===== config.mk =====
export PLATFORM = ihp-sg13g2
export DESIGN_NAME = display_scanner
export DESIGN_NICKNAME = d
export VERILOG_FILES = /design/src/rtl/display_pkg.sv /design/src/rtl/bcd_to_7seg.sv /design/src/rtl/display_scanner.sv
export SDC_FILE = /design/constraint.sdc
export NUM_CORES = 1
export LEC_CHECK = 0
export BUFFER_PORTS_ARGS = -buffer_cell sg13g2_buf_2
export CORE_MARGIN = 24
export CORE_UTILIZATION = 54
export DETAILED_ROUTE_END_ITERATION = 8
export GPL_TIMING_DRIVEN = 0
export PLACE_DENSITY = 0.78
export SLEW_MARGIN = 10
export SYNTH_ARGS = -nofsm -noshare
export SYNTH_HDL_FRONTEND = slang
export SYNTH_HIERARCHICAL = 1
export SYNTH_SLANG_ARGS = --single-unit

===== constraint.sdc =====
create_clock -name clk -period 1.6 [get_ports clk]
set_clock_uncertainty 0.05 [all_clocks]
set_input_delay 0.08 -clock clk [delete_from_list [all_inputs] [get_ports clk]]
set_output_delay 0.08 -clock clk [all_outputs]
set_load 0.03 [all_outputs]

===== src/rtl/display_pkg.sv =====
// Shared types and constants for the two-digit multiplexed 7-segment scanner.
// Segment patterns are active-high {g,f,e,d,c,b,a}.
package display_pkg;

  typedef enum logic [1:0] {
    UNITS_ON = 2'd0,
    BLANK_A  = 2'd1,
    TENS_ON  = 2'd2,
    BLANK_B  = 2'd3
  } state_t;

  localparam logic [6:0] SEG_PATTERNS [10] = '{
    7'b0111111, 7'b0000110, 7'b1011011, 7'b1001111, 7'b1100110,
    7'b1101101, 7'b1111101, 7'b0000111, 7'b1111111, 7'b1101111
  };

  localparam logic [6:0] SEG_BLANK = 7'b0000000;

  localparam logic [0:0] AN_UNITS = 1'b0;
  localparam logic [0:0] AN_TENS  = 1'b1;

endpackage


===== src/rtl/bcd_to_7seg.sv =====
// Combinational BCD digit to active-high 7-segment pattern.
// Non-decimal codes (10-15) light nothing.
module bcd_to_7seg
  import display_pkg::*;
(
  input  logic [3:0] bcd,
  output logic [6:0] seg
);

  // Table lookup with a dark fallback for out-of-range codes
  always_comb begin
    seg = SEG_BLANK;
    if (bcd <= 4'd9) begin
      seg = SEG_PATTERNS[bcd];
    end else begin
      seg = SEG_BLANK;
    end
  end

endmodule


===== src/rtl/display_scanner.sv =====
// Time-multiplexed two-digit 7-segment driver with blanking between digits
// and value updates only at frame boundaries so a digit pair never tears.
module display_scanner
  import display_pkg::*;
#(
  parameter int unsigned DWELL_CYCLES    = 13500,
  parameter int unsigned BLANK_CYCLES    = 64,
  parameter bit          ACTIVE_LOW      = 1'b1,
  parameter bit          LEAD_ZERO_BLANK = 1'b1
) (
  input  logic       clk,
  input  logic       rst_n,
  input  logic [3:0] binary_i,
  input  logic       load_i,
  output logic [6:0] seg_o,
  output logic [1:0] an_o,
  output logic       frame_o
);

  localparam int unsigned MAX_LEN = (DWELL_CYCLES > BLANK_CYCLES) ? DWELL_CYCLES : BLANK_CYCLES;
  localparam int unsigned CNT_W   = (MAX_LEN > 1) ? $clog2(MAX_LEN) : 1;

  localparam logic [CNT_W-1:0] DWELL_LAST = CNT_W'(DWELL_CYCLES - 1);
  localparam logic [CNT_W-1:0] BLANK_LAST = CNT_W'(BLANK_CYCLES - 1);

  // XOR masks: polarity is folded in exactly once, at the output registers
  localparam logic [6:0] SEG_POL = ACTIVE_LOW ? 7'h7F : 7'h00;
  localparam logic [1:0] AN_POL  = ACTIVE_LOW ? 2'b11 : 2'b00;

  state_t           state_r, next_state_s;
  logic [CNT_W-1:0] cnt_r, cnt_next_s;
  logic             phase_last_s;
  logic             boundary_s;

  logic [3:0]       pending_r;
  logic             pending_vld_r;
  logic [3:0]       shown_r;
  logic [3:0]       shown_next_s;

  logic             tens_s;
  logic [3:0]       units_s;
  logic [3:0]       tens_digit_s;
  logic [6:0]       units_pat_s;
  logic [6:0]       tens_pat_s;
  logic [6:0]       seg_hi_s;
  logic [1:0]       an_hi_s;

  // Phase sequencing: counter end detection and state advance
  always_comb begin
    next_state_s = state_r;
    cnt_next_s   = cnt_r + CNT_W'(1);
    phase_last_s = 1'b0;
    case (state_r)
      UNITS_ON, TENS_ON: phase_last_s = (cnt_r == DWELL_LAST);
      BLANK_A, BLANK_B:  phase_last_s = (cnt_r == BLANK_LAST);
      default:           phase_last_s = 1'b1;
    endcase
    if (phase_last_s) begin
      cnt_next_s = '0;
      case (state_r)
        UNITS_ON: next_state_s = BLANK_A;
        BLANK_A:  next_state_s = TENS_ON;
        TENS_ON:  next_state_s = BLANK_B;
        BLANK_B:  next_state_s = UNITS_ON;
        default:  next_state_s = BLANK_B;
      endcase
    end else begin
      next_state_s = state_r;
    end
    boundary_s = phase_last_s && (state_r == BLANK_B);
  end

  // State and phase counter registers
  always_ff @(posedge clk or negedge rst_n) begin
    if (!rst_n) begin
      state_r <= BLANK_B;
      cnt_r   <= '0;
    end else begin
      state_r <= next_state_s;
      cnt_r   <= cnt_next_s;
    end
  end

  // Outputs are decoded from the upcoming value so the new digit appears on the boundary edge
  always_comb begin
    shown_next_s = shown_r;
    if (boundary_s && pending_vld_r) begin
      shown_next_s = pending_r;
    end else begin
      shown_next_s = shown_r;
    end
    tens_s       = (shown_next_s >= 4'd10);
    units_s      = tens_s ? (shown_next_s - 4'd10) : shown_next_s;
    tens_digit_s = {3'b000, tens_s};
  end

  bcd_to_7seg u_units_dec (
    .bcd (units_s),
    .seg (units_pat_s)
  );

  bcd_to_7seg u_tens_dec (
    .bcd (tens_digit_s),
    .seg (tens_pat_s)
  );

  // Active-high anode and segment selection for the state being entered
  always_comb begin
    seg_hi_s = SEG_BLANK;
    an_hi_s  = 2'b00;
    case (next_state_s)
      UNITS_ON: begin
        an_hi_s[AN_UNITS] = 1'b1;
        seg_hi_s          = units_pat_s;
      end
      TENS_ON: begin
        if (tens_s || !LEAD_ZERO_BLANK) begin
          an_hi_s[AN_TENS] = 1'b1;
          seg_hi_s         = tens_pat_s;
        end else begin
          an_hi_s  = 2'b00;
          seg_hi_s = SEG_BLANK;
        end
      end
      default: begin
        an_hi_s  = 2'b00;
        seg_hi_s = SEG_BLANK;
      end
    endcase
  end

  // Value staging, frame-boundary commit and registered outputs
  always_ff @(posedge clk or negedge rst_n) begin
    if (!rst_n) begin
      pending_r     <= 4'd0;
      pending_vld_r <= 1'b0;
      shown_r       <= 4'd0;
      seg_o         <= SEG_POL;
      an_o          <= AN_POL;
      frame_o       <= 1'b0;
    end else begin
      if (load_i) begin
        pending_r <= binary_i;
      end else begin
        pending_r <= pending_r;
      end
      // A load on the boundary edge itself waits for the following frame
      if (boundary_s) begin
        pending_vld_r <= load_i;
      end else if (load_i) begin
        pending_vld_r <= 1'b1;
      end else begin
        pending_vld_r <= pending_vld_r;
      end
      shown_r <= shown_next_s;
      seg_o   <= seg_hi_s ^ SEG_POL;
      an_o    <= an_hi_s ^ AN_POL;
      frame_o <= boundary_s;
    end
  end

endmodule

Word-level counts from Yosys, hierarchy flattened
Memories as Yosys holds them, arrays and structs flattened.
Index checks and enable logic that the tools add are counted.
- reduce and logical (&&, ||, !) cells: 7
- eq/ne operators: 6
- order comparisons: 5
- muxes and demuxes: 19
- bitwise gates (word level): 4
- add/sub/neg operators: 2
- operator list (cell ; number):
    $mux 7 ; 7
    $add 14x1->14 const B ; 1
    $eq 14x14->1 const B ; 1
    $eq 14x6->1 const B ; 1
    $mux 14 ; 1
    $pmux 7 s2 ; 1
    $ge 5x5->1 const B ; 2
    $mux 4 ; 2
    $pmux 2 s4 ; 1
    $not 7->7 ; 1
    $eq 2x2->1 const B ; 3
    $mux 1 ; 5
    $not 1->5 ; 1
    $not 4->5 ; 1
    $ge 4x4->1 const B ; 1
    $le 1x4->1 const B ; 1
    $le 4x4->1 const B ; 1
    $logic_not 2->1 ; 2
    $reduce_or 2->1 ; 2
    $sub 4x4->4 const B ; 1
    $eq 2x1->1 const B ; 1
    $logic_and 1x1->1 ; 2
    $mux 2 ; 1
    $not 2->2 ; 1
    2 further kinds ; 2
- logic and storage cells: 53
- output and inout bits: 10
- bits in read-only memories: 224
- memories kept: 2
- flip-flop bits (word level): 35
- memories (name ; words ; bits a word ; read ports ; clocked after memory_dff ; write ports ; line ; source):
    (name not given) ; 16 ; 7 ; 1 ; 0 ; 0 ; bcd_to_7seg.sv:14 ; seg = SEG_PATTERNS[bcd];
    (name not given) ; 16 ; 7 ; 1 ; 0 ; 0 ; bcd_to_7seg.sv:14 ;

Longest topological paths before layout
Gate-level depths: netlist (run 1).
- depth in word-level cells: 15
- gate-level depth with buffers: 14
- mapped depth without buffers: 11

By module
Netlist (run 1), hierarchy kept.
- modules (own cells, without submodules) (module ; seq. area each (µm²) ; cells each ; instances ; area an instance (µm²)):
    display_scanner ; 1714.6 ; 188 ; 1 ; 3235.1
    bcd_to_7seg at u_units_dec ; 0.0 ; 25 ; 1 ; 270.3
    bcd_to_7seg at u_tens_dec ; 0.0 ; 23 ; 1 ; 203.1

Worst setup path after synthesis (run 1)
No wires, ideal clock.
- path kind: register -> register
- from: register cnt_r[8]
- to: register seg_o[3]
- arrival: 1644 ps
- cell stages (with the launch flop): 14
- slack: -214 ps
- buffers on the path: 2
- cells stage by stage: dfrbpq_1 > or4_1 > or3_1 > a21oi_2 > nand3_1 > buf_2 > mux2_1 > buf_16 > nor2_1 > a22oi_1 > nor2b_1 > nand2_1 > a21o_1 > nand3_1
- cells in the longest elaborated chain, start to end: 14
- RTL lines (what ; line ; source):
    from (decl) ; display_scanner.sv:31 ; logic [CNT_W-1:0] cnt_r, cnt_next_s;
    from (signal assigned) ; display_scanner.sv:80 ; cnt_r <= cnt_next_s;
    $eq 14x6->1 or $eq 14x14->1 (tied branches) ; display_scanner.sv:55, display_scanner.sv:54 ;
    $pmux 1 s2 (*) ; display_scanner.sv:53 ; case (state_r)
    $logic_and 1x1->1 (*) ; display_scanner.sv:70 ; boundary_s = phase_last_s && (state_r == BLANK_B);
    $logic_and 1x1->1 (*) ; display_scanner.sv:87 ; if (boundary_s && pending_vld_r) begin
    $mux 4 (*) ; display_scanner.sv:87 ;
    $sub 4x4->4 or $ge 4x4->1 (tied branches) ; display_scanner.sv:93, display_scanner.sv:92 ;
    $mux 4 (*) ; display_scanner.sv:93 ; units_s = tens_s ? (shown_next_s - 4'd10) : shown_next_s;
    named net units_s[2] ; display_scanner.sv:41 ; logic [3:0] units_s;
    $not 4->5 (not written as such) ; bcd_to_7seg.sv:14 ;
    $mem_v2 16x7 ; - ;
    $mux 7 (not written as such) (2 in a row) ; bcd_to_7seg.sv:14 ;
    $mux 7 (*) ; bcd_to_7seg.sv:13 ; if (bcd <= 4'd9) begin
    named net units_pat_s[3] ; display_scanner.sv:43 ; logic [6:0] units_pat_s;
    $pmux 7 s2 (*) ; display_scanner.sv:111 ; case (next_state_s)
    $not 7->7 (no line) (*) ; - ;
    to (signal assigned) ; display_scanner.sv:156 ; seg_o <= seg_hi_s ^ SEG_POL;
    to (decl) ; display_scanner.sv:15 ; output logic [6:0] seg_o,
Mark *: on every way through the listed nets, which the timed path passes. The rest lies on a longest branch. The select of a mux whose other input is x is not followed.
A chain may end at the register's enable or synchronous reset.

Final worst setup path (run 1)
- from: register cnt_r[8]
- to: register seg_o[6]
Same word-level chain as after synthesis.

==> impl_results.md, run 1 <==
* TritonCTS Buffers at 9
* Overflow after GRT at 0
* Remaining DRCs at 0
* Slew headroom at between 80% and 90%
* Crit. End Element: flop
* Root buffer cell: buf_4
* Yosys top cell by area: dfrbpq_1
* IO Port Bufs at 16
* Diode count at 0
* Yosys cell types at 28
* Final nets at about 330
* Final setup fails at 7
* CP Launch Type: flop
* Worst setup margin at -0.198 ns
* Switching Fraction at between 10 and 15%
* Setup TNS at -1.17 ns
* CP Class: flop to flop
* Die Span Y at between 100 and 150 um
* Max incr delay on CP at around 0.21 ns
* Critical Path End: seg_o[6]
* Power density over the cells at about 370 nW/um2
* Sink Count at 35
* Vias at 1762
* Dominant synthesized flop cell: dfrbpq_1
* Row count at 21
* R2r setup slk at -0.20 ns
* Max rail drop VDD at between 3 and 4 mV
* Filler cells at approximately 320
* Max Slew Vio Count at 0
* WL/cell at ~19 um
* Reg clk slew, reported paths at around 0.040 ns
* DIE WIDTH at approximately 130 um
* Synthesized area per cell at 15.7 um2
* Max H-tree Level at 3
* Internal power at about 1.4 mW
* Violated checks: negative setup slack
* Max Fclk at 556 MHz
* R2r endpoint: seg_o[6]
* DR iter-0 viols at 113
* Well-tap cell count at 0
* Final wirelength at between 6 and 7 mm
* Share of layout cells above drive strength 1 at between 15 and 20%
* Fin cells at approximately 320
* Worst Path Required at between 1.5 and 2 ns
* Fin. Hold Viols at 0
* Largest net degree at the start of global routing at 9
* Metal2 Wirelength at 3.17 mm
* Switching pwr at ~0.25 mW
* Post-Syn Instances at 236
* Metal4 wire len at 123 um
* Max Root-Sink Buffers at 2
* Critical Path AT at around 1.9 ns
* Routed vias/inst at 5.44
* Outcome: finished, violations left
* Cell area after synthesis at between 3000 and 4000 um2
* Metal3 wire len at roughly 2.8 mm
* R2r startpoint: cnt_r[8]
* CP max FO at 8
* Max cap viols at 0
* Buffers & Inverters on Critical Path at 2
* Worst-Skew Late Latency at 0.22 ns
* Sequential Power Share at 71.0%
* Hpwl dp at between 4 and 5 mm
* Vias in the first global route at ~1700
* Cell leakage power at about 150 nW
* Synth area leaders: dfrbpq_1, nand3_1, mux2_1
* Hold Slack at about 0.0047 ns
* Tcrit/Tclk final at 112%
* Remaining antenna violation count after routing at 0
* Combinational fraction of design power at under 10%
* Util after Layout at between 60% and 70%
* Register bit total from synthesis at 35
* Area growth syn-to-layout at 22.8%
* Crit-path cells: or4_1, or3_1, a21oi_2, nand3_1, buf_8, mux2_1, buf_8, o21ai_1, nand2_2, a21oi_2, nand2_1, a21o_1, nand3_1
* CORE AREA at approximately 6600 um2
* Synth warn at 5
* Worst-margin pin slew at slightly below 0.4 ns
* Worst setup startpoint: cnt_r[8]
* First-pass GRT wire length at ~10 mm
* Inst Count DP at between 200 and 300
* Io pins at 17
* Tmin final at approximately 1.8 ns
* Worst min-delay path class: input port to flop
* Tot Pwr at roughly 1.7 mW
* Sequential-to-total area share from yosys stat at 46.2%
* Starting Density at between 50% and 60%
* TritonCTS clock tree: done
* Clock Power Share at between 20% and 30%
* RSZ-0062 raised after global routing: yes
* CP delay by family, top: simple AND/OR/NAND/NOR gates
* Gr usage total at 5.04%
* Placer Congestion at 0.489
* Initial antenna violation count at 0
* CP max-delay cell: or4_1
* Max-fanout violation count at 0
* Synth top area share at 46.2%
* Die Area at 17100 um2
* Reg2Reg Depth at 13
* Levels on crit path at 13
* Pre-Repair DR Iteration Count at 4
==> final cells by class <==
cell class | instances | area, um2 | area share (%)
multi-input cells | 172 | 1810 | 39.6
plain buffers | 6 | 59.9 | 1.31
clock buffers | 9 | 131 | 2.87
flip-flops and latches | 35 | 1720 | 37.8
tie cells | 22 | 160 | 3.51
inverters | 19 | 109 | 2.39
clock inverters | 5 | 27.2 | 0.598
repair buffers | 56 | 539 | 11.8
==> repair_timing <==
| action | CTS | global route |
|---|---|---|
| setup buffers | 20 | 2 |
| hold buffers | 3 | 1 |
| pin swaps | 15 | 5 |
| hold endpoints to repair | 3 | 1 |
| cloned | 0 | 0 |
| endpoints found under the setup margin | 7 | 7 |
| resized for setup | 21 | 3 |
==> worst reg2reg max path, stage by stage, from the launching register on <==
cell and delay (ns):
dfrbpq_2 0.19, or4_1 0.21, or3_1 0.15, a21oi_2 0.07, nand3_1 0.13, buf_8 0.12
mux2_1 0.15, buf_8 0.10, o21ai_1 0.13, nand2_2 0.10, a21oi_2 0.09, nand2_1 0.06
a21o_1 0.11, nand3_1 0.03
==> registers in the layout, indices dropped and copies added, names as in the netlist <==
register       count
seg_o              7
pending_vld_r      1
state_r            2
frame_o            1
cnt_r             14
pending_r          4
an_o               2
shown_r            4
==> cell usage in the layout (no fill, tap or decap), drive strengths merged <==
master | netlist | layout
dlygate4sd3 | 0 | 4
dfrbpq | 35 | 35
mux2 | 12 | 12
nor3 | 1 | 1
or2 | 2 | 2
tielo | 1 | 22
xnor2 | 6 | 6
nand3 | 28 | 28
xor2 | 10 | 10
nand2 | 22 | 22
or3 | 1 | 1
nand4 | 13 | 13
a21oi | 5 | 5
o21ai | 10 | 10
nor2 | 24 | 24
and2 | 9 | 9
nor2b | 10 | 10
or4 | 1 | 1
a21o | 8 | 8
a22oi | 4 | 4
a221oi | 1 | 1
nand2b | 5 | 5
inv | 19 | 24
buf | 9 | 67
==> power groups by stage <==
stage	sequential, mW	clock (mW)	combinational, mW
after floorplan	1.19	0	0.0280
after global placement	1.20	0	0.0463
after detailed placement	1.20	0	0.0512
after CTS	1.18	0.429	0.0578
after global routing	1.18	0.471	0.0698
final	1.18	0.423	0.0609
==> cell usage after synthesis (all sizes together) (6+ instances only) <==
| master | n |
|---|---|
| inv | 19 |
| nand4 | 13 |
| o21ai | 10 |
| nor2 | 24 |
| buf | 9 |
| mux2 | 12 |
| nand2 | 22 |
| and2 | 9 |
| nor2b | 10 |
| dfrbpq | 35 |
| a21o | 8 |
| xor2 | 10 |
| nand3 | 28 |
| xnor2 | 6 |
==> per-layer routing <==
metal   share of wire [%]  vias up  track usage (%)
Metal1                  -      974                -
Metal2                 52      749             12.7
Metal3                 46       39             8.04
Metal4                2.0        0                0
Metal5                  0        -                0
==> per-stage QoR <==
step / area, um2 / setup WS [ns]
after floorplan: 3890 / -0.153
final: 4550 / -0.198
after detailed placement: 4140 / -0.388
after global placement: 4040 / -0.375
after CTS: 4520 / -0.185
after global routing: 4550 / -0.332
==> worst min path at each step <==
stage                      from            to  slack, ns  cells after the start
finish                   load_i  pending_r[1]      0.005                      2
global route             load_i  pending_r[1]      0.003                      2
CTS                 binary_i[3]  pending_r[3]      0.002                      2
detailed placement  binary_i[1]  pending_r[1]       0.21                      3
global placement    binary_i[1]  pending_r[1]       0.20                      3
floorplan                load_i  pending_r[1]       0.10                      1
==> cells by family (layout without fill, tap and decap cells) <==
| kind of cell | count (synthesis) | after routing | synth area share (%) |
|---|---|---|---|
| AO/OA/AOI/OAI | 28 | 28 | 8.12 |
| XOR/XNOR | 16 | 16 | 6.26 |
| buffers and inverters | 28 | 95 | 6.12 |
| flip-flops | 35 | 35 | 46.2 |
| multiplexers | 12 | 12 | 5.87 |
| other | 1 | 22 | 0.196 |
| AND/OR/NAND/NOR | 116 | 116 | 27.2 |
Power figures use the tool's default switching activity.
==> run 2: changes to the inputs <==
--- a/config.mk
+++ b/config.mk
@@ -7,10 +7,10 @@
 export LEC_CHECK = 0
 export BUFFER_PORTS_ARGS = -buffer_cell sg13g2_buf_2
 export CORE_MARGIN = 24
-export CORE_UTILIZATION = 54
+export CORE_UTILIZATION = 55
 export DETAILED_ROUTE_END_ITERATION = 8
 export GPL_TIMING_DRIVEN = 0
-export PLACE_DENSITY = 0.78
+export PLACE_DENSITY = 0.76
 export SLEW_MARGIN = 10
 export SYNTH_ARGS = -nofsm -noshare
 export SYNTH_HDL_FRONTEND = slang
==> constraint.sdc (replaced) <==
create_clock -name clk -period 2.1 [get_ports clk]
set_clock_uncertainty 0.05 [all_clocks]
set_input_delay 0.105 -clock clk [delete_from_list [all_inputs] [get_ports clk]]
set_output_delay 0.105 -clock clk [all_outputs]
set_load 0.03 [all_outputs]
==> run 2 against run 1 <==
  * The run now ends clean
  * Critical path depth grew 1
  * Worst setup slack gained 0.33 ns
  * Combinational power shrank 31%
  * Via count grew 2.0%
  * Fmax shrank 8.6%
  * Critical path type unchanged
  * Largest cell class unchanged
==> impl_results.md, run 2 (synthesized netlist as in run 1, its figures left out) <==
* Outcome: completed
* Fin cells at approximately 310
* Area growth syn-to-layout at 19.3%
* First-pass GRT wire length at 10.4 mm
* Die Span Y at between 100 and 150 um
* Diode count at 0
* Reg clk slew, reported paths at 0.04 ns
* Final nets at roughly 320
* Largest net degree at the start of global routing at 9
* Most frequent cells in the layout: dfrbpq_1, buf_1, nand3_1, inv_1, nor2_1
* Worst-Skew Late Latency at ~0.22 ns
* Worst setup startpoint: cnt_r[6]
* Buffers & Inverters on Critical Path at 4
* Max Root-Sink Buffers at 2
* Remaining DRCs at 0
* Row count at 21
* Final wirelength at about 6.2 mm
* Pre-CTS setup slack at -0.179 ns
* DR iter-0 viols at 86
* Slew headroom at ~85%
* Hold Slack at between 0.015 and 0.02 ns
* Max H-tree Level at 3
* Remaining antenna violation count after routing at 0
* CP most frequent cell: buf_8
* Max rail drop VDD at 5.07 mV
* CP max FO at 8
* CORE AREA at about 6500 um2
* CP delay by family, top: simple AND/OR/NAND/NOR gates
* Max incr delay on CP at approximately 0.2 ns
* TritonCTS Buffers at 9
* Worst-margin pin slew at ~0.37 ns
* Worst setup margin at between 0.1 and 0.15 ns
* Starting Density at 56.9%
* TritonCTS clock tree: done
* Max reg flops at 14
* Largest reg by FF count: cnt_r
* Tcrit/Tclk final at between 90% and 100%
* Sink Count at 35
* Well-tap cell count at 0
* Routed vias/inst at between 5 and 6
* Tmin final at approximately 2 ns
* Final setup fails at 0
* Crit. End Element: flop
* Overflow after GRT at 0
* Util after Layout at between 60% and 70%
* Worst Path Required at approximately 2.2 ns
* CP max-delay cell: dfrbpq_2
* Pre-Repair DR Iteration Count at 4
* Max cap viols at 0
* Commonest non-fill, non-tap cell in the layout: dfrbpq_1
* Cell leakage power at ~150 nW
* WL/cell at between 15 and 20 um
* Hpwl dp at 4.56 mm
* Placer Congestion at roughly 0.47
* Power density over the cells at 287 nW/um2
* CP Launch Type: flop
* Max-fanout violation count at 0
* Root buffer cell: buf_4
* Worst min-delay path class: input port to async pin
* Max Slew Vio Count at 0
* IO Port Bufs at 16
* Largest registers: cnt_r: 14 flops, seg_o: 7 flops
* Critical Path AT at 2.02 ns
* Io pins at 17
* Vias in the first global route at between 1500 and 2000
* Initial antenna violation count at 0
* Vias at 1798
* DIE WIDTH at between 100 and 150 um
* Die Area at around 17000 um2
* CP Class: flop to flop
* Inst Count DP at between 200 and 300
* Max Fclk at 508 MHz
* Gr usage total at roughly 5.3%
* Share of layout cells above drive strength 1 at 14.3%
* Crit-path cells: or4_1, or3_1, a21oi_2, buf_8, nand3_1, buf_8, mux2_2, buf_8, o21ai_1, buf_1, and2_1, nand2_1, a21o_1, nand3_1
* RSZ-0062 raised after global routing: no
* R2r startpoint: cnt_r[6]
* Fin. Hold Viols at 0
[run 2: worst register-to-register path, stage delays in order (launching register included)]
cell and delay [ns]:
dfrbpq_2 0.20, or4_1 0.20, or3_1 0.14, a21oi_2 0.09
buf_8 0.09, nand3_1 0.10, buf_8 0.11, mux2_2 0.17
buf_8 0.10, o21ai_1 0.16, buf_1 0.11, and2_1 0.10
nand2_1 0.05, a21o_1 0.12, nand3_1 0.06
[run 2: per-layer routing]
metal / share of wire (%) / vias to the layer above / global-route usage (%) / routed length (um)
Metal5: 0 / - / 0 / 0
Metal4: 4.2 / 0 / 0.134 / 262
Metal3: 40 / 58 / 7.48 / 2510
Metal2: 56 / 786 / 14.3 / 3480
Metal1: - / 954 / - / -
[run 2: final timing paths]
kind                       depth (start not counted)  slack [ns]            to
setup / recovery                                  14        0.13      seg_o[0]
hold / removal                                     1        0.02      cnt_r[1]
max in group asynchronous                          3        1.42    shown_r[3]
hold reg to reg                                    1        0.24     cnt_r[11]
setup reg to reg                                  14        0.13      seg_o[0]
min in group clk                                   2        0.02  pending_r[3]
[run 2: through the flow]
step	setup TNS [ns]	power, mW	area (um2)
6_report	0	1.27	4430
2_1_floorplan	0	0.931	3860
4_1_cts	0	1.27	4300
5_1_grt	0	1.31	4430
3_5_place_dp	-0.831	0.950	4100
3_3_place_gp	0	0.947	4010
[run 2: report_power, final]
group | internal, mW | switching [mW]
logic | 0.0168 | 0.0249
registers | 0.896 | 0.00492
clock network | 0.164 | 0.164
[run 2: timing repair]
action	CTS	global route
setup buffers	1	14
endpoints found under the hold margin	1	0
pin swaps	1	11
hold buffers	1	0
endpoints found under the setup margin	7	7
gates resized for setup	6	18
[run 2: final cells by class]
cell class | instances | area [um2]
flip-flops and latches | 35 | 1720
clock inverters | 5 | 27.2
fillers | 342 | 2090
plain buffers | 7 | 83.5
multi-input cells | 172 | 1790
tie cells | 22 | 160
inverters | 19 | 103
repair buffers | 45 | 414
clock buffers | 9 | 131
